This run uses the ASAP7 PDK with modified .lib files. The gates' delay, capacitance and power values were changed, so the results differ from those of the original ASAP7. The other PDK files (.lef, .gds, wire RC) are unchanged.

## config.mk

```make
export PLATFORM = asap7
export DESIGN_NAME = ring_queue
export DESIGN_NICKNAME = d
export VERILOG_FILES = /design/src/rtl/queue_pkg.sv /design/src/rtl/ring_queue_mem.sv /design/src/rtl/ring_queue.sv
export SDC_FILE = /design/constraint.sdc
export NUM_CORES = 1
export LEC_CHECK = 0
export CAP_MARGIN = 20
export CORE_ASPECT_RATIO = 1.5
export CORE_MARGIN = 1.5
export CORE_UTILIZATION = 41
export CORNER = WC
export DETAILED_ROUTE_END_ITERATION = 12
export DONT_BUFFER_PORTS = 1
export GPL_TIMING_DRIVEN = 0
export PLACE_DENSITY = 0.56
export SYNTH_ARGS = -nofsm -noshare
export SYNTH_HDL_FRONTEND = slang
export SYNTH_HIERARCHICAL = 1
export SYNTH_MINIMUM_KEEP_SIZE = 0
export SYNTH_SLANG_ARGS = --single-unit
export WC_NLDM_LIB_FILES = /design/modified/asap7sc7p5t_AO_RVT_SS_nldm_211120.lib /design/modified/asap7sc7p5t_INVBUF_RVT_SS_nldm_220122.lib /design/modified/asap7sc7p5t_OA_RVT_SS_nldm_211120.lib /design/modified/asap7sc7p5t_SIMPLE_RVT_SS_nldm_211120.lib /design/modified/asap7sc7p5t_SEQ_RVT_SS_nldm_220123.lib
```

## constraint.sdc

```tcl
# times in ps, capacitances in fF
create_clock -name clk -period 1380 [get_ports clk]
set_input_delay 276 -clock clk [delete_from_list [all_inputs] [get_ports clk]]
set_output_delay 276 -clock clk [all_outputs]
set_load 0.5 [all_outputs]
```

## src/rtl/queue_pkg.sv

```systemverilog
// Shared policy constants and pointer helper for the ring_queue family.
package queue_pkg;

  localparam bit POLICY_DROP      = 1'b0;
  localparam bit POLICY_OVERWRITE = 1'b1;

  // Advance a ring pointer, wrapping explicitly at limit-1 so any depth works.
  function automatic logic [31:0] ptr_inc(input logic [31:0] ptr, input logic [31:0] limit);
    return (ptr == limit - 32'd1) ? 32'd0 : ptr + 32'd1;
  endfunction

endpackage

```

## src/rtl/ring_queue_mem.sv

```systemverilog
// DEPTH x WIDTH flop array: one write port, one registered read port
// that returns the pre-write contents when both ports hit the same entry.
module ring_queue_mem #(
  parameter int unsigned WIDTH = 8,
  parameter int unsigned DEPTH = 16,
  parameter int unsigned AW    = 4
) (
  input  logic             clk,
  input  logic             rst,
  input  logic             we,
  input  logic [AW-1:0]    waddr,
  input  logic [WIDTH-1:0] wdata,
  input  logic             re,
  input  logic [AW-1:0]    raddr,
  output logic [WIDTH-1:0] rdata
);

  logic [WIDTH-1:0] mem_q [DEPTH];
  logic [WIDTH-1:0] rdata_d, rdata_q;

  always_ff @(posedge clk) begin
    if (we) mem_q[waddr] <= wdata;
  end

  // Read register holds its last word while no read is issued.
  always_comb begin
    rdata_d = rdata_q;
    if (re) rdata_d = mem_q[raddr];
  end

  always_ff @(posedge clk or posedge rst) begin
    if (rst) rdata_q <= '0;
    else     rdata_q <= rdata_d;
  end

  assign rdata = rdata_q;

endmodule

```

## src/rtl/ring_queue.sv

```systemverilog
// Parametrised circular FIFO with build-time overwrite-oldest / drop-newest
// policy on full; pointers, occupancy and status pulses live here.
module ring_queue
  import queue_pkg::*;
#(
  parameter int unsigned WIDTH     = 8,
  parameter int unsigned DEPTH     = 16,
  parameter bit          OVERWRITE = POLICY_OVERWRITE,
  localparam int unsigned CW       = $clog2(DEPTH + 1)
) (
  input  logic             clk,
  input  logic             rst,
  input  logic             flush,
  input  logic             insert,
  input  logic             read,
  input  logic [WIDTH-1:0] data_i,
  output logic             valid_o,
  output logic [WIDTH-1:0] data_o,
  output logic [CW-1:0]    count_o,
  output logic             empty_o,
  output logic             full_o,
  output logic             dropped_o,
  output logic             underflow_o
);

  localparam int unsigned PW = (DEPTH > 1) ? $clog2(DEPTH) : 1;

  logic [PW-1:0] wr_ptr_d, wr_ptr_q;
  logic [PW-1:0] rd_ptr_d, rd_ptr_q;
  logic [CW-1:0] count_d, count_q;
  logic          valid_d, valid_q;
  logic          dropped_d, dropped_q;
  logic          underflow_d, underflow_q;
  logic          mem_we, mem_re;
  logic          is_empty, is_full;

  function automatic logic [PW-1:0] ptr_next(input logic [PW-1:0] p);
    return PW'(ptr_inc(32'(p), 32'(DEPTH)));
  endfunction

  assign is_empty = (count_q == '0);
  assign is_full  = (count_q == CW'(DEPTH));

  // Read is resolved on pre-edge state first; an insert on full with a
  // concurrent read frees a slot, so it never counts as a drop.
  always_comb begin
    wr_ptr_d    = wr_ptr_q;
    rd_ptr_d    = rd_ptr_q;
    count_d     = count_q;
    valid_d     = 1'b0;
    dropped_d   = 1'b0;
    underflow_d = 1'b0;
    mem_we      = 1'b0;
    mem_re      = 1'b0;
    if (flush) begin
      wr_ptr_d = '0;
      rd_ptr_d = '0;
      count_d  = '0;
    end else begin
      if (read) begin
        if (is_empty) begin
          underflow_d = 1'b1;
        end else begin
          mem_re   = 1'b1;
          valid_d  = 1'b1;
          rd_ptr_d = ptr_next(rd_ptr_q);
        end
      end
      if (insert) begin
        if (!is_full || read) begin
          mem_we   = 1'b1;
          wr_ptr_d = ptr_next(wr_ptr_q);
        end else if (OVERWRITE) begin
          mem_we    = 1'b1;
          wr_ptr_d  = ptr_next(wr_ptr_q);
          rd_ptr_d  = ptr_next(rd_ptr_q);
          dropped_d = 1'b1;
        end else begin
          dropped_d = 1'b1;
        end
      end
      if (mem_we && !mem_re && !is_full) begin
        count_d = count_q + CW'(1);
      end else if (mem_re && !mem_we) begin
        count_d = count_q - CW'(1);
      end
    end
  end

  always_ff @(posedge clk or posedge rst) begin
    if (rst) begin
      wr_ptr_q    <= '0;
      rd_ptr_q    <= '0;
      count_q     <= '0;
      valid_q     <= 1'b0;
      dropped_q   <= 1'b0;
      underflow_q <= 1'b0;
    end else begin
      wr_ptr_q    <= wr_ptr_d;
      rd_ptr_q    <= rd_ptr_d;
      count_q     <= count_d;
      valid_q     <= valid_d;
      dropped_q   <= dropped_d;
      underflow_q <= underflow_d;
    end
  end

  ring_queue_mem #(
    .WIDTH (WIDTH),
    .DEPTH (DEPTH),
    .AW    (PW)
  ) u_mem (
    .clk   (clk),
    .rst   (rst),
    .we    (mem_we),
    .waddr (wr_ptr_q),
    .wdata (data_i),
    .re    (mem_re),
    .raddr (rd_ptr_q),
    .rdata (data_o)
  );

  assign valid_o     = valid_q;
  assign dropped_o   = dropped_q;
  assign underflow_o = underflow_q;
  assign count_o     = count_q;
  assign empty_o     = is_empty;
  assign full_o      = is_full;

endmodule

```

## asap7_excerpts/config.mk

```make
# From asap7/config.mk (excerpt)
# The design's config.mk overrides what is set with ?=.
export DONT_USE_CELLS          = *x1p*_ASAP7* *xp*_ASAP7*
export DONT_USE_CELLS          += SDF* ICG*
export IO_PLACER_H             ?= M4
export IO_PLACER_V             ?= M5
export PLACE_DENSITY ?= 0.60
export MIN_ROUTING_LAYER       ?= M2
export MIN_CLK_ROUTING_LAYER   ?= M4
export MAX_ROUTING_LAYER       ?= M7
```

## asap7_excerpts/tech.lef

```lef
# From asap7/lef/asap7_tech_1x_201209.lef (excerpt)
LAYER M1
  TYPE ROUTING ;
  DIRECTION VERTICAL ;
  PITCH 0.036 ;
  WIDTH 0.018 ;
END M1
LAYER M2
  TYPE ROUTING ;
  DIRECTION HORIZONTAL ;
  WIDTH 0.018 ;
  PITCH 0.045 0.036 ;
END M2
LAYER M3
  TYPE ROUTING ;
  DIRECTION VERTICAL ;
  PITCH 0.036 ;
  WIDTH 0.018 ;
END M3
LAYER M4
  TYPE ROUTING ;
  DIRECTION HORIZONTAL ;
  PITCH 0.048 ;
  WIDTH 0.024 ;
END M4
LAYER M5
  TYPE ROUTING ;
  DIRECTION VERTICAL ;
  PITCH 0.048 ;
  WIDTH 0.024 ;
END M5
LAYER M6
  TYPE ROUTING ;
  DIRECTION HORIZONTAL ;
  PITCH 0.064 ;
  WIDTH 0.032 ;
END M6
LAYER M7
  TYPE ROUTING ;
  DIRECTION VERTICAL ;
  PITCH 0.064 ;
  WIDTH 0.032 ;
  TYPE ROUTING ;
  DIRECTION VERTICAL ;
END M7
# From asap7/lef/asap7sc7p5t_28_R_1x_220121a.lef (excerpt)
SITE asap7sc7p5t
  CLASS CORE ;
  SIZE 0.054 BY 0.270 ;
END asap7sc7p5t
```

## asap7_excerpts/setRC.tcl

```tcl
# From asap7/setRC.tcl (excerpt)
# kohm/um and fF/um, for estimates until the routed wires are extracted.
set_layer_rc -layer M2 -resistance 4.62311E-02 -capacitance 1.84542E-01
set_layer_rc -layer M3 -resistance 3.63251E-02 -capacitance 1.53955E-01
set_layer_rc -layer M4 -resistance 2.03083E-02 -capacitance 1.89434E-01
set_layer_rc -layer M5 -resistance 1.93005E-02 -capacitance 1.71593E-01
set_layer_rc -layer M6 -resistance 1.18619E-02 -capacitance 1.76146E-01
set_layer_rc -layer M7 -resistance 1.25311E-02 -capacitance 1.47030E-01
set_wire_rc -signal -resistance 3.23151E-02 -capacitance 1.73323E-01
set_wire_rc -clock -resistance 5.13971E-02 -capacitance 1.44549E-01
```

## asap7_excerpts/modified/cells.lib

```liberty
/* Modified .lib (not the original ASAP7 values) */
/* An excerpt, not the whole library; the values are the modified ones that the flow read. It holds,
   for a selection of cell families, the type with the most total area after synthesis (run 1). It
   also covers part of the worst setup path after layout (run 1). Delay tables are given for some
   arcs of that path, cut to the rows and columns near its slews and loads. Of an arc's conditions,
   only those that set its delay on the path are kept. The other tables are samples, cut to their
   first index points. Units and nominal conditions, the same in each file, are given once. Other
   cells, attributes and tables are omitted. */
/* /design/modified/asap7sc7p5t_AO_RVT_SS_nldm_211120.lib (modified) */
library (asap7sc7p5t_AO_RVT_SS_nldm_211120) {
  delay_model : table_lookup;
  capacitive_load_unit (1,ff);
  leakage_power_unit : "1pW";
  time_unit : "1ps";
  voltage_unit : "1V";
  nom_voltage : 0.63;
  lu_table_template (delay_template_7x7_x1) {
    variable_1 : input_net_transition;
    variable_2 : total_output_net_capacitance;
  }
  cell (AO21x1_ASAP7_75t_R) {
    area : 0.08748;
    leakage_power () {
      value : 1084.99;
    }
    pin (Y) {
      direction : output;
      function : "(A1 * A2) + (B)";
      timing () {
        related_pin : "A1";
        timing_sense : positive_unate;
        timing_type : combinational;
        cell_rise (delay_template_7x7_x1) {
          index_1 ("5, 10, 20");
          index_2 ("0.72, 1.44, 2.88");
          values ( \
            "34.3426, 41.6504, 55.1144", \
            "36.1, 43.4122, 56.8742", \
            "39.499, 46.7635, 60.23" \
          );
        }
      }
    }
    pin (A1) {
      direction : input;
      capacitance : 0.612262;
    }
    pin (A2) {
      direction : input;
      capacitance : 0.62862;
    }
    pin (B) {
      direction : input;
      capacitance : 0.629678;
    }
  }
}
/* /design/modified/asap7sc7p5t_INVBUF_RVT_SS_nldm_220122.lib (modified) */
library (asap7sc7p5t_INVBUF_RVT_SS_nldm_211120) {
  lu_table_template (delay_template_7x7_x1) {
    variable_1 : input_net_transition;
    variable_2 : total_output_net_capacitance;
  }
  cell (BUFx2_ASAP7_75t_R) {
    area : 0.0729;
    pin (Y) {
      direction : output;
      function : "A";
      timing () {
        related_pin : "A";
        timing_sense : positive_unate;
        timing_type : combinational;
        cell_rise (delay_template_7x7_x1) {
          index_1 ("40, 80, 160, 320");
          index_2 ("5.76, 11.52");
          values ( \
            "63.0428, 85.7423", \
            "75.813, 98.6726", \
            "93.4358, 116.433", \
            "118.146, 140.839" \
          );
        }
      }
    }
    pin (A) {
      direction : input;
      capacitance : 0.501435;
    }
  }
  cell (BUFx3_ASAP7_75t_R) {
    area : 0.08748;
    leakage_power () {
      value : 2574.25;
    }
    pin (Y) {
      direction : output;
      function : "A";
    }
    pin (A) {
      direction : input;
      capacitance : 0.58183;
    }
  }
  cell (INVx1_ASAP7_75t_R) {
    area : 0.04374;
    leakage_power () {
      value : 530.369;
    }
    pin (Y) {
      direction : output;
      function : "!A";
      timing () {
        related_pin : "A";
        timing_sense : negative_unate;
        timing_type : combinational;
        cell_rise (delay_template_7x7_x1) {
          index_1 ("5, 10");
          index_2 ("5.76, 11.52");
          values ( \
            "54.1624, 101.27", \
            "56.4488, 103.537" \
          );
        }
        cell_fall (delay_template_7x7_x1) {
          index_1 ("20, 40, 80, 160");
          index_2 ("0.72, 1.44, 2.88");
          values ( \
            "17.0513, 22.0969, 31.0511", \
            "22.9925, 30.1229, 40.863", \
            "31.0075, 41.2863, 56.3556", \
            "41.9599, 56.1533, 76.9183" \
          );
        }
      }
    }
    pin (A) {
      direction : input;
      capacitance : 0.659793;
    }
  }
}
/* /design/modified/asap7sc7p5t_OA_RVT_SS_nldm_211120.lib (modified) */
library (asap7sc7p5t_OA_RVT_SS_nldm_211120) {
  lu_table_template (delay_template_7x7_x1) {
    variable_1 : input_net_transition;
    variable_2 : total_output_net_capacitance;
  }
  power_lut_template (power_template_7x7_x1) {
    variable_1 : input_transition_time;
    variable_2 : total_output_net_capacitance;
  }
  cell (OA21x2_ASAP7_75t_R) {
    area : 0.10206;
    leakage_power () {
      value : 1098.1;
    }
    pin (Y) {
      direction : output;
      function : "(A1 * B) + (A2 * B)";
      timing () {
        related_pin : "B";
        timing_sense : positive_unate;
        timing_type : combinational;
        when : "(A1 * !A2)";
        cell_rise (delay_template_7x7_x1) {
          index_1 ("20, 40, 80");
          index_2 ("1.44, 2.88");
          values ( \
            "29.5999, 34.4667", \
            "33.7575, 38.6214", \
            "40.6909, 45.6967" \
          );
        }
      }
      internal_power () {
        related_pin : "B";
        when : "(!A1 * A2)";
        rise_power (power_template_7x7_x1) {
          index_1 ("5, 10");
          index_2 ("1.44, 2.88");
          values ( \
            "0.177574, 0.185374", \
            "0.175089, 0.182615" \
          );
        }
      }
    }
    pin (A1) {
      direction : input;
      capacitance : 0.528395;
    }
    pin (A2) {
      direction : input;
      capacitance : 0.559212;
    }
    pin (B) {
      direction : input;
      capacitance : 0.547556;
    }
  }
}
/* /design/modified/asap7sc7p5t_SIMPLE_RVT_SS_nldm_211120.lib (modified) */
library (asap7sc7p5t_SIMPLE_RVT_SS_nldm_211120) {
  lu_table_template (delay_template_7x7_x1) {
    variable_1 : input_net_transition;
    variable_2 : total_output_net_capacitance;
  }
  power_lut_template (power_template_7x7_x1) {
    variable_1 : input_transition_time;
    variable_2 : total_output_net_capacitance;
  }
  cell (AND2x2_ASAP7_75t_R) {
    area : 0.08748;
    pin (Y) {
      direction : output;
      function : "(A * B)";
      timing () {
        related_pin : "A";
        timing_sense : positive_unate;
        timing_type : combinational;
        cell_rise (delay_template_7x7_x1) {
          index_1 ("40, 80, 160");
          index_2 ("1.44, 2.88");
          values ( \
            "48.4259, 55.6928", \
            "58.2119, 65.8073", \
            "72.0897, 80.0319" \
          );
        }
      }
    }
    pin (A) {
      direction : input;
      capacitance : 0.59517;
    }
    pin (B) {
      direction : input;
      capacitance : 0.652216;
    }
  }
  cell (AND3x1_ASAP7_75t_R) {
    area : 0.08748;
    leakage_power () {
      value : 1296.71;
    }
    pin (Y) {
      direction : output;
      function : "(A * B * C)";
    }
    pin (A) {
      direction : input;
      capacitance : 0.729728;
    }
    pin (B) {
      direction : input;
      capacitance : 0.679807;
    }
    pin (C) {
      direction : input;
      capacitance : 0.678756;
    }
  }
  cell (FAx1_ASAP7_75t_R) {
    area : 0.20412;
    leakage_power () {
      value : 1293.33;
    }
    pin (CON) {
      direction : output;
      function : "(!A * !B) + (!A * !CI) + (!B * !CI)";
      timing () {
        related_pin : "A";
        timing_sense : negative_unate;
        timing_type : combinational;
        cell_rise (delay_template_7x7_x1) {
          index_1 ("5, 10, 20");
          index_2 ("0.72, 1.44");
          values ( \
            "26.7022, 35.2445", \
            "28.2619, 36.8304", \
            "31.0171, 39.6159" \
          );
        }
      }
    }
    pin (SN) {
      direction : output;
      function : "(A * B * !CI) + (A * !B * CI) + (!A * B * CI) + (!A * !B * !CI)";
    }
    pin (A) {
      direction : input;
      capacitance : 2.26992;
    }
    pin (B) {
      direction : input;
      capacitance : 2.48369;
    }
    pin (CI) {
      direction : input;
      capacitance : 1.88474;
    }
  }
  cell (NAND2x1_ASAP7_75t_R) {
    area : 0.08748;
    leakage_power () {
      value : 693.532;
    }
    pin (Y) {
      direction : output;
      function : "(!A) + (!B)";
      timing () {
        related_pin : "B";
        timing_sense : negative_unate;
        timing_type : combinational;
        cell_rise (delay_template_7x7_x1) {
          index_1 ("40, 80, 160");
          index_2 ("0.72, 1.44");
          values ( \
            "30.7303, 39.0856", \
            "40.9282, 52.2852", \
            "54.8916, 70.5907" \
          );
        }
      }
      internal_power () {
        related_pin : "B";
        rise_power (power_template_7x7_x1) {
          index_1 ("5, 10, 20");
          index_2 ("0.72, 1.44, 2.88");
          values ( \
            "0.147092, 0.151693, 0.15504", \
            "0.141051, 0.146812, 0.150802", \
            "0.13636, 0.139468, 0.145284" \
          );
        }
      }
    }
    pin (A) {
      direction : input;
      capacitance : 1.14687;
    }
    pin (B) {
      direction : input;
      capacitance : 1.14631;
    }
  }
  cell (NOR2x1_ASAP7_75t_R) {
    area : 0.08748;
    leakage_power () {
      value : 865.619;
    }
    pin (Y) {
      direction : output;
      function : "(!A * !B)";
      timing () {
        related_pin : "A";
        timing_sense : negative_unate;
        timing_type : combinational;
        cell_rise (delay_template_7x7_x1) {
          index_1 ("5, 10, 20");
          index_2 ("0.72, 1.44");
          values ( \
            "20.7776, 27.7063", \
            "23.2094, 30.1895", \
            "27.4193, 34.4515" \
          );
        }
      }
    }
    pin (A) {
      direction : input;
      capacitance : 1.05303;
    }
    pin (B) {
      direction : input;
      capacitance : 1.07033;
    }
  }
  cell (OR3x1_ASAP7_75t_R) {
    area : 0.08748;
    pin (Y) {
      direction : output;
      function : "(A) + (B) + (C)";
      timing () {
        related_pin : "C";
        timing_sense : positive_unate;
        timing_type : combinational;
        cell_fall (delay_template_7x7_x1) {
          index_1 ("20, 40, 80");
          index_2 ("0.72, 1.44");
          values ( \
            "69.8976, 78.2343", \
            "75.4419, 83.7686", \
            "84.351, 93.0035" \
          );
        }
      }
    }
    pin (A) {
      direction : input;
      capacitance : 0.549179;
    }
    pin (B) {
      direction : input;
      capacitance : 0.510903;
    }
    pin (C) {
      direction : input;
      capacitance : 0.511424;
    }
  }
  cell (OR4x1_ASAP7_75t_R) {
    area : 0.10206;
    leakage_power () {
      value : 557.793;
    }
    pin (Y) {
      direction : output;
      function : "(A) + (B) + (C) + (D)";
    }
    pin (A) {
      direction : input;
      capacitance : 0.553988;
    }
    pin (B) {
      direction : input;
      capacitance : 0.50988;
    }
    pin (C) {
      direction : input;
      capacitance : 0.505853;
    }
    pin (D) {
      direction : input;
      capacitance : 0.524946;
    }
  }
  cell (TIEHIx1_ASAP7_75t_R) {
    area : 0.04374;
    leakage_power () {
      value : 0.947957;
    }
    pin (H) {
      direction : output;
      function : "1";
    }
  }
  cell (XNOR2x2_ASAP7_75t_R) {
    area : 0.16038;
    leakage_power () {
      value : 1475.98;
    }
    pin (Y) {
      direction : output;
      function : "(A * B) + (!A * !B)";
      timing () {
        related_pin : "A";
        timing_sense : positive_unate;
        timing_type : combinational;
        when : "B";
        cell_rise (delay_template_7x7_x1) {
          index_1 ("5, 10");
          index_2 ("1.44, 2.88, 5.76");
          values ( \
            "28.0365, 33.2107, 42.1507", \
            "29.2001, 34.376, 43.317" \
          );
        }
      }
    }
    pin (A) {
      direction : input;
      capacitance : 1.22698;
    }
    pin (B) {
      direction : input;
      capacitance : 1.16796;
    }
  }
}
/* /design/modified/asap7sc7p5t_SEQ_RVT_SS_nldm_220123.lib (modified) */
library (asap7sc7p5t_SEQ_RVT_SS_nldm_220123) {
  lu_table_template (delay_template_7x7) {
    variable_1 : input_net_transition;
    variable_2 : total_output_net_capacitance;
  }
  power_lut_template (passive_power_template_7x1) {
    variable_1 : input_transition_time;
  }
  cell (DFFHQNx1_ASAP7_75t_R) {
    area : 0.2916;
    leakage_power () {
      value : 2770.45;
    }
    pin (QN) {
      direction : output;
      function : "IQN";
      timing () {
        related_pin : "CLK";
        timing_sense : non_unate;
        timing_type : rising_edge;
        cell_rise (delay_template_7x7) {
          index_1 ("5, 10, 20");
          index_2 ("0.72, 1.44");
          values ( \
            "76.4718, 84.9535", \
            "78.4776, 86.9535", \
            "82.5626, 91.0331" \
          );
        }
      }
    }
    pin (CLK) {
      direction : input;
      capacitance : 0.397508;
      internal_power () {
        when : "(!D * !QN)";
        fall_power (passive_power_template_7x1) {
          index_1 ("5, 10");
          values ( \
            "0.564128, 0.561499" \
          );
        }
      }
    }
    pin (D) {
      direction : input;
      capacitance : 0.467006;
    }
    ff (IQN,IQNN) {
      clocked_on : "CLK";
      next_state : "!D";
    }
  }
}
```

Results with the modified .lib:
The excerpt's cells in the synthesized netlist (run 1)
Cells by type: DFFHQNx1 (number 128, area of all instances 37.325 um^2); NAND2x1 (number 151, area of all instances 13.209 um^2); OA21x2 (number 75, area of all instances 7.654 um^2); AO21x1 (number 79, area of all instances 6.911 um^2); NOR2x1 (number 56, area of all instances 4.899 um^2); INVx1 (number 79, area of all instances 3.455 um^2); BUFx3 (number 29, area of all instances 2.537 um^2); BUFx2 (number 31, area of all instances 2.260 um^2); AND3x1 (number 21, area of all instances 1.837 um^2); OR4x1 (number 17, area of all instances 1.735 um^2); AND2x2 (number 9, area of all instances 0.787 um^2); OR3x1 (number 9, area of all instances 0.787 um^2); XNOR2x2 (number 4, area of all instances 0.642 um^2); FAx1 (number 2, area of all instances 0.408 um^2); TIEHIx1 (number 2, area of all instances 0.087 um^2); other types (27) (number 143, area of all instances 23.882 um^2); all cells (number 835, area of all instances 108.417 um^2).

Cell delays on the worst setup path of the routed design (run 1)
With extracted wires. A load is pins plus wire; the timer also models wire resistance, so a delay can differ from the table's value at that load.

Path type: input to register. Arrival at the input port: 276.0 ps.

Arc by arc: INVx1 (timing arc A -> Y, edge in and out fall -> rise, input wire delay 0.9 ps, input transition 2.9 ps, output load 7.36 fF, arc delay 65.6 ps); BUFx2 (timing arc A -> Y, edge in and out rise -> rise, input wire delay 0.3 ps, input transition 145.4 ps, output load 8.58 fF, arc delay 101.0 ps); AND2x2 (timing arc A -> Y, edge in and out rise -> rise, input wire delay 1.2 ps, input transition 87.0 ps, output load 0.66 fF, arc delay 55.3 ps); BUFx3 (timing arc A -> Y, edge in and out rise -> rise, input wire delay 0.0 ps, input transition 19.5 ps, output load 5.76 fF, arc delay 45.3 ps); INVx1 (timing arc A -> Y, edge in and out rise -> fall, input wire delay 0.4 ps, input transition 41.7 ps, output load 1.15 fF, arc delay 27.6 ps); OR3x1 (timing arc A -> Y, edge in and out fall -> fall, input wire delay 0.1 ps, input transition 28.3 ps, output load 2.56 fF, arc delay 87.6 ps); OR3x1 (timing arc C -> Y, edge in and out fall -> fall, input wire delay 0.2 ps, input transition 57.0 ps, output load 1.18 fF, arc delay 84.5 ps); BUFx3 (timing arc A -> Y, edge in and out fall -> fall, input wire delay 0.2 ps, input transition 36.1 ps, output load 8.92 fF, arc delay 59.9 ps); BUFx3 (timing arc A -> Y, edge in and out fall -> fall, input wire delay 3.1 ps, input transition 49.3 ps, output load 9.24 fF, arc delay 66.4 ps); NAND2x1 (timing arc B -> Y, edge in and out fall -> rise, input wire delay 1.0 ps, input transition 49.0 ps, output load 0.71 fF, arc delay 32.9 ps); OA21x2 (timing arc B -> Y, edge in and out rise -> rise, input wire delay 0.0 ps, input transition 39.6 ps, output load 0.55 fF, arc delay 30.7 ps).

Arrival time: 940.0 ps. Required time: 1503.6 ps. Setup slack: 563.6 ps.

Results with the modified .lib:
==> summary.md, run 1 <==
| Metric | Value |
|---|---|
| Hold path endpoint | `count_o[2]` |
| I/O pins | `31` |
| Clock transition at the registers of the reported paths | `27 ps` |
| Arr. time, crit path | `940 ps` |
| Largest family of logic cells by synthesized area | `simple AND/OR/NAND/NOR gates` |
| M4 WL | `187 um` |
| CP Launch Type | `primary input` |
| Period utilization | `59.2%` |
| Tightest Hold Check Type | `flop to flop` |
| Master of the slowest instance on the critical path | `BUFx2` |
| Setup-failing EPs final | `0` |
| Total Routed Length | `2470 um` |
| Max FO, Critical Path | `10` |
| Post-DR vias/cell | `7.03` |
| Wire length on M3 | `1260 um` |
| Post-Syn Area | `108 sq um` |
| Fillers | `1301` |
| Post-DP HPWL | `1870 um` |
| Ratio of cells with drive above 1 in the final layout | `30.6%` |
| Clock Skew | `9.48 ps` |
| Flops & latches, synth | `152` |
| Post-CTS sizing | `0` |
| Antenna-violating nets left | `0` |
| Seq/Total Area, Yosys | `42.8%` |
| Die X | `16.3 um` |
| CP endpoint kind | `flop` |
| Syn avg cell area | `0.130 sq um` |
| Max Cap Viol | `0` |
| Period minus WS final | `816 ps` |
| Reg2Reg Setup Slack | `595 ps` |
| Mapped Cells | `835` |
| Iteration-0 DRC Markers | `160` |
| Area Growth Syn to Fin | `9.83%` |
| First-pass GRT wire length | `3740 um` |
| Number of global-route vias before repair | `6668` |
| Drc violations | `0` |
| Slew headroom | `22.3%` |
| Commonest non-fill, non-tap cell in the layout | `NAND2x1` |
| Wire per inst | `2.39 um` |
| Max stage delay on crit path | `101 ps` |
| M2 WL | `941 um` |
| Die area | `373 sq um` |
| Outcome | `finished clean` |
| Min-delay src | `count_o[2]` |
| Final Max Tran Viols | `0` |
| RSZ-0062 raised after global routing | `no` |
| CORE AREA | `261 sq um` |
| Yosys warns | `33` |
| Asr flop ratio synth | `15.8%` |
| Fmax | `1.22 GHz` |
| Hold Crit Depth | `1` |
| Largest net degree at the start of global routing | `17` |
| Setup TNS | `0 ps` |
| WS Path Type | `primary input to flop` |
| Hold-fix buffers, CTS | `0` |
| Complex-gate fraction of the synthesized area | `20.8%` |
| Simple-Gate Fraction of Synth Area | `24.5%` |
| Setup bufs post-CTS | `0` |
| Max IR drop VDD | `1.02 mV` |
| CP required | `1504 ps` |
| Synth Flop Type | `DFFHQNx1` |
| Hold WS | `106 ps` |
| Root Driver | `BUFx4` |
| Core Util, Final | `45.7%` |
| R2r startpoint | `count_o[0]` |
| Final net count | `891` |
| Most frequent cells in the layout | `151 x NAND2x1, 128 x DFFHQNx1, 81 x INVx1` |
| Gr usage total | `8.11%` |
| Pwr Density | `3360 nW/um^2` |
| Die H | `22.9 um` |
| Max H-tree Level | `4` |
| Grt ovf | `0` |
| Number of placement rows | `73` |
| CTS tree | `built` |
| R2R Path End | `u_mem/rdata[6]` |
| IO buf count | `0` |
| Fin. Hold Viols | `0` |
| Vias | `7273` |
| Clock latency on the worst-skew pair | `157 ps` |
| Cell Chain, Critical Path | `INVx1, BUFx2, AND2x2, BUFx3, INVx1, OR3x1, OR3x1, BUFx3, BUFx3, NAND2x1, OA21x2` |
| Routability cong. | `0.553` |
| Adder-Cell Fraction of Synth Area | `0.377%` |
| Post-synthesis xor/xnor area fraction | `0.740%` |
| CP dominant cell by count | `BUFx3` |
| Antenna diodes | `0` |
| Leakage Power | `1100 nW` |
| CTS Buf Count | `17` |
| DR pass1 iterations | `4` |
| Max clock buf depth | `2` |
| Synth cell types | `42` |
| # clock sinks | `152` |
| Worst slew pin tran | `249 ps` |
| Reg2Reg Depth | `10` |
| Initial Utilization | `41.6%` |
==> synthesized netlist by cell type (3+ instances only) <==
| cell | count | share of area [%] |
|---|---|---|
| XNOR2x2 | 4 | 0.59 |
| DFFASRHQNx1 | 24 | 8.4 |
| BUFx3 | 29 | 2.3 |
| AND4x1 | 7 | 0.66 |
| NOR3x1 | 3 | 0.44 |
| OR5x1 | 4 | 0.43 |
| OA21x2 | 75 | 7.1 |
| BUFx4f | 6 | 0.65 |
| INVx2 | 5 | 0.27 |
| NAND2x1 | 151 | 12 |
| NOR2x1 | 56 | 4.5 |
| OR3x1 | 9 | 0.73 |
| AND3x1 | 21 | 1.7 |
| AO21x1 | 79 | 6.4 |
| OA211x2 | 45 | 4.8 |
| BUFx6f | 10 | 1.3 |
| OR4x1 | 17 | 1.6 |
| AND2x4 | 4 | 0.54 |
| DFFHQNx1 | 128 | 34 |
| AND2x2 | 9 | 0.73 |
| AO33x2 | 11 | 1.5 |
| INVx1 | 79 | 3.2 |
| BUFx2 | 31 | 2.1 |
| OAI21x1 | 4 | 0.43 |
==> per-stage QoR <==
stage / cells / area (sq um) / setup WS [ps] / total power [mW]
6_report: 1035 / 119 / 564 / 0.400
4_1_cts: 1035 / 119 / 580 / 0.401
5_1_grt: 1035 / 119 / 565 / 0.410
3_3_place_gp: 1003 / 114 / 425 / 0.290
2_1_floorplan: 857 / 109 / 489 / 0.276
3_5_place_dp: 1003 / 114 / 421 / 0.291
==> worst max path at each step <==
stage | from | to | slack, ps | cells past startpoint
2_1_floorplan | flush | u_mem/mem_q[8][5] | 489 | 11
3_3_place_gp | flush | u_mem/mem_q[12][6] | 425 | 11
3_5_place_dp | flush | u_mem/mem_q[12][6] | 421 | 11
4_1_cts | flush | u_mem/mem_q[12][4] | 580 | 11
5_1_grt | flush | u_mem/mem_q[12][6] | 565 | 11
6_report | flush | u_mem/mem_q[12][4] | 564 | 11
==> final cells by class <==
type | instances | area [sq um] | area share (%)
multi-input combinational | 516 | 50.3 | 42.3
sequential | 152 | 46.4 | 39.0
buffer | 79 | 7.58 | 6.37
clock buffer | 28 | 5.22 | 4.38
tap | 146 | 4.26 | 3.58
inverter | 86 | 3.98 | 3.34
tie | 24 | 1.05 | 0.882
clock inverter | 4 | 0.219 | 0.184
==> critical path, delay by kind of cell <==
kind,cells,cell delay (ps)
buf+inv,6,366
simple gates,4,260
compound gates,1,31
==> registers in the layout, summed over array words and instances, names as in the netlist <==
| register | flops |
|---|---|
| wr_ptr_q | 4 |
| valid_o | 1 |
| dropped_o | 1 |
| u_mem/rdata | 8 |
| underflow_o | 1 |
| rd_ptr_q | 4 |
| u_mem/mem_q | 128 |
| count_o | 5 |
==> logic make-up after synthesis <==
kind of cell               count (synthesis)
AOI/OAI and AO/OA                        219
xor gates and xnor gates                   5
adders and majority gates                  2
buffers and inverters                    165
DFF                                      152
other                                      2
and+or+nand+nor                          290
==> metal layers <==
metal,part of all wire [%],global-route usage (%)
M2,38,17.4
M3,51,17.0
M4,7.6,2.22
M5,3.3,2.68
M6,0,0
M7,0,0
==> power breakdown <==
part           internal (mW)  total [mW]  switching (mW)
sequential             0.156       0.169          0.0126
clock                 0.0770       0.113          0.0356
combinational         0.0638       0.119          0.0541
Power figures use the tool's default switching activity.
==> inputs of run 2 (changes only) <==
==> constraint.sdc (replaced) <==
# times in ps, capacitances in fF
create_clock -name clk -period 860 [get_ports clk]
set_input_delay 172 -clock clk [delete_from_list [all_inputs] [get_ports clk]]
set_output_delay 172 -clock clk [all_outputs]
set_load 0.5 [all_outputs]
Results with the modified .lib:
==> summary.md, run 2 (synthesized netlist as in run 1, its figures left out) <==
| Metric | Value |
|---|---|
| Antenna-violating nets left | `0 (unchanged)` |
| WS Path Type | `flop to flop` |
| Layout Cells excl Fill | `1036 (+0.097%)` |
| Max reg flops | `128 (unchanged)` |
| Buf/Inv on CP | `4 (-2)` |
| Area Growth Syn to Fin | `9.90% (about the same)` |
| # clock sinks | `152 (unchanged)` |
| I/O pins | `31 (unchanged)` |
| Pwr Density | `5380 nW/um^2 (+60%)` |
| Max clock buf depth | `2 (unchanged)` |
| Largest net degree at the start of global routing | `17 (unchanged)` |
| CTS tree | `built` |
| Ratio of cells with drive above 1 in the final layout | `30.7% (+0.078 points)` |
| Die X | `16.3 um (unchanged)` |
| Setup bufs post-CTS | `0 (unchanged)` |
| First-pass GRT wire length | `3740 um (about the same)` |
| Post-DP HPWL | `1870 um (unchanged)` |
| Final net count | `892 (+0.11%)` |
| IO buf count | `0 (unchanged)` |
| Max H-tree Level | `4 (unchanged)` |
| Antenna diodes | `0 (unchanged)` |
| Gr usage total | `8.11% (about the same)` |
| Grt ovf | `0 (unchanged)` |
| R2R Path End | `u_mem/rdata[6]` |
| Outcome | `finished clean` |
| Fillers | `1301 (unchanged)` |
| Clock Skew | `9.26 ps (-0.221 ps)` |
| Clock transition at the registers of the reported paths | `29 ps (about the same)` |
| Initial Utilization | `41.6% (unchanged)` |
| CP Launch Type | `flop` |
| Clock latency on the worst-skew pair | `157 ps (about the same)` |
| Largest Register | `u_mem/mem_q` |
| Fmax | `1.27 GHz` |
| RSZ-0062 raised after global routing | `no` |
| Cell family with most CP delay | `simple AND/OR/NAND/NOR gates` |
| Commonest non-fill, non-tap cell in the layout | `NAND2x1` |
| DR pass1 iterations | `4 (unchanged)` |
| Slew headroom | `22.3% (about the same)` |
| Wire per inst | `2.39 um (about the same)` |
| Iteration-0 DRC Markers | `163 (+1.9%)` |
| Worst slew pin tran | `249 ps (-0.00600 ps)` |
| Tightest Hold Check Type | `primary input to asynchronous set/reset pin` |
| Setup TNS | `0 ps (unchanged)` |
| Core Util, Final | `45.7% (about the same)` |
| Post-CTS sizing | `0 (unchanged)` |
| Max FO, Critical Path | `10 (unchanged)` |
| Max IR drop VDD | `1.63 mV (+60%)` |
| M2 WL | `941 um (unchanged)` |
| Root Driver | `BUFx4` |
| Final Max Tran Viols | `0 (unchanged)` |
| Reg2Reg Setup Slack | `73 ps (-521 ps)` |
| Most frequent cells in the layout | `151 x NAND2x1, 128 x DFFHQNx1, 81 x INVx1` |
| Number of global-route vias before repair | `6673 (+0.075%)` |
| CTS Buf Count | `17 (unchanged)` |
| Inst Count DP | `1003 (unchanged)` |
| Arr. time, crit path | `932 ps (-8 ps)` |
| Setup-failing EPs final | `0 (unchanged)` |
| Total Routed Length | `2470 um (unchanged)` |
| Reg2Reg Depth | `10 (unchanged)` |
| R2r startpoint | `count_o[0]` |
| Vias | `7335 (+0.85%)` |
| Die area | `373 sq um (unchanged)` |
| CP endpoint kind | `flop` |
| CP required | `1005 ps (-498 ps)` |
| Total power | `0.641 mW (+60%)` |
| Post-DR vias/cell | `7.08 (+0.76%)` |
| Period utilization | `91.5%` |
| M4 WL | `182 um (-2.7%)` |
| Drc violations | `0 (unchanged)` |
| Number of placement rows | `73 (unchanged)` |
| Wire length on M3 | `1270 um (+0.24%)` |
| Period minus WS final | `787 ps` |
| Cell Chain, Critical Path | `AND4x1, BUFx6f, AND2x4, INVx1, AND3x1, BUFx2, NAND2x1, OR4x1, OA211x2, BUFx3` |
| Max Cap Viol | `0 (unchanged)` |
| Routability cong. | `0.553 (unchanged)` |
| Leakage Power | `1100 nW (about the same)` |
| Master of the slowest instance on the critical path | `DFFASRHQNx1` |
| Die H | `22.9 um (unchanged)` |
| CORE AREA | `261 sq um (unchanged)` |
| Max stage delay on crit path | `143 ps (+42 ps)` |
| Fin. Hold Viols | `0 (unchanged)` |
## run 2: cell count changes in the layout (fill, tap and decap cells not counted)
cell | previous run | this run
BUFx2 | 34 | 35
## run 2: final cells by class
cell class                 instances  area [sq um]  share of cell area [%]
clock buffer                      28          5.22                    4.38
buffer                            79          7.58                    6.36
inverter                          86          3.98                    3.34
sequential                       152          46.4                    39.0
tie                               24          1.05                   0.881
clock inverter                     4         0.219                   0.184
timing repair buffer               1        0.0729                  0.0612
tap                              146          4.26                    3.57
multi-input combinational        516          50.3                    42.3
## run 2: worst max path at each step
stage	cells after the start	slack, ps	endpoint	from
2_1_floorplan	11	73	u_mem/mem_q[8][5]	flush
3_3_place_gp	11	9	u_mem/mem_q[12][6]	flush
3_5_place_dp	11	5	u_mem/mem_q[12][6]	flush
4_1_cts	10	79	u_mem/rdata[6]	count_o[0]
5_1_grt	10	61	u_mem/rdata[6]	count_o[0]
6_report	10	73	u_mem/rdata[6]	count_o[0]
## run 2: report_power, final
group	leakage (nW)	total (mW)	internal (mW)	switching, mW
Combinational	595	0.190	0.102	0.0868
Sequential	409	0.271	0.250	0.0201
Clock	98.6	0.181	0.123	0.0570
Total	1100	0.641	0.476	0.164
## run 2: metal layers
| layer | global-route usage (%) | share of wire [%] |
|---|---|---|
| M2 | 17.5 | 38 |
| M3 | 17.0 | 51 |
| M4 | 2.19 | 7.4 |
| M5 | 2.68 | 3.4 |
| M6 | 0 | 0 |
| M7 | 0 | 0 |
## run 2: worst reg2reg max path: cells and delay by family, from the launching register on
kind,cells,stage delay [ps]
simple gates,5,389
compound gates,1,67
buf+inv,4,177
flops,1,143
## run 2: per-stage QoR
step / cell area, sq um / hold WS, ps / setup slack, ps
6_report: 119 / 24.6 / 73.3
2_1_floorplan: 109 / 97.8 / 73.0
4_1_cts: 119 / 18.9 / 79.0
3_5_place_dp: 114 / 105 / 5.42
3_3_place_gp: 114 / 104 / 8.77
5_1_grt: 119 / 15.2 / 60.7
## run 2: timing repair
| action | in CTS | in global routing |
|---|---|---|
| hold endpoints to repair | 1 | 0 |
| setup endpoints to repair | 0 | 0 |
| hold buffers | 1 | 0 |
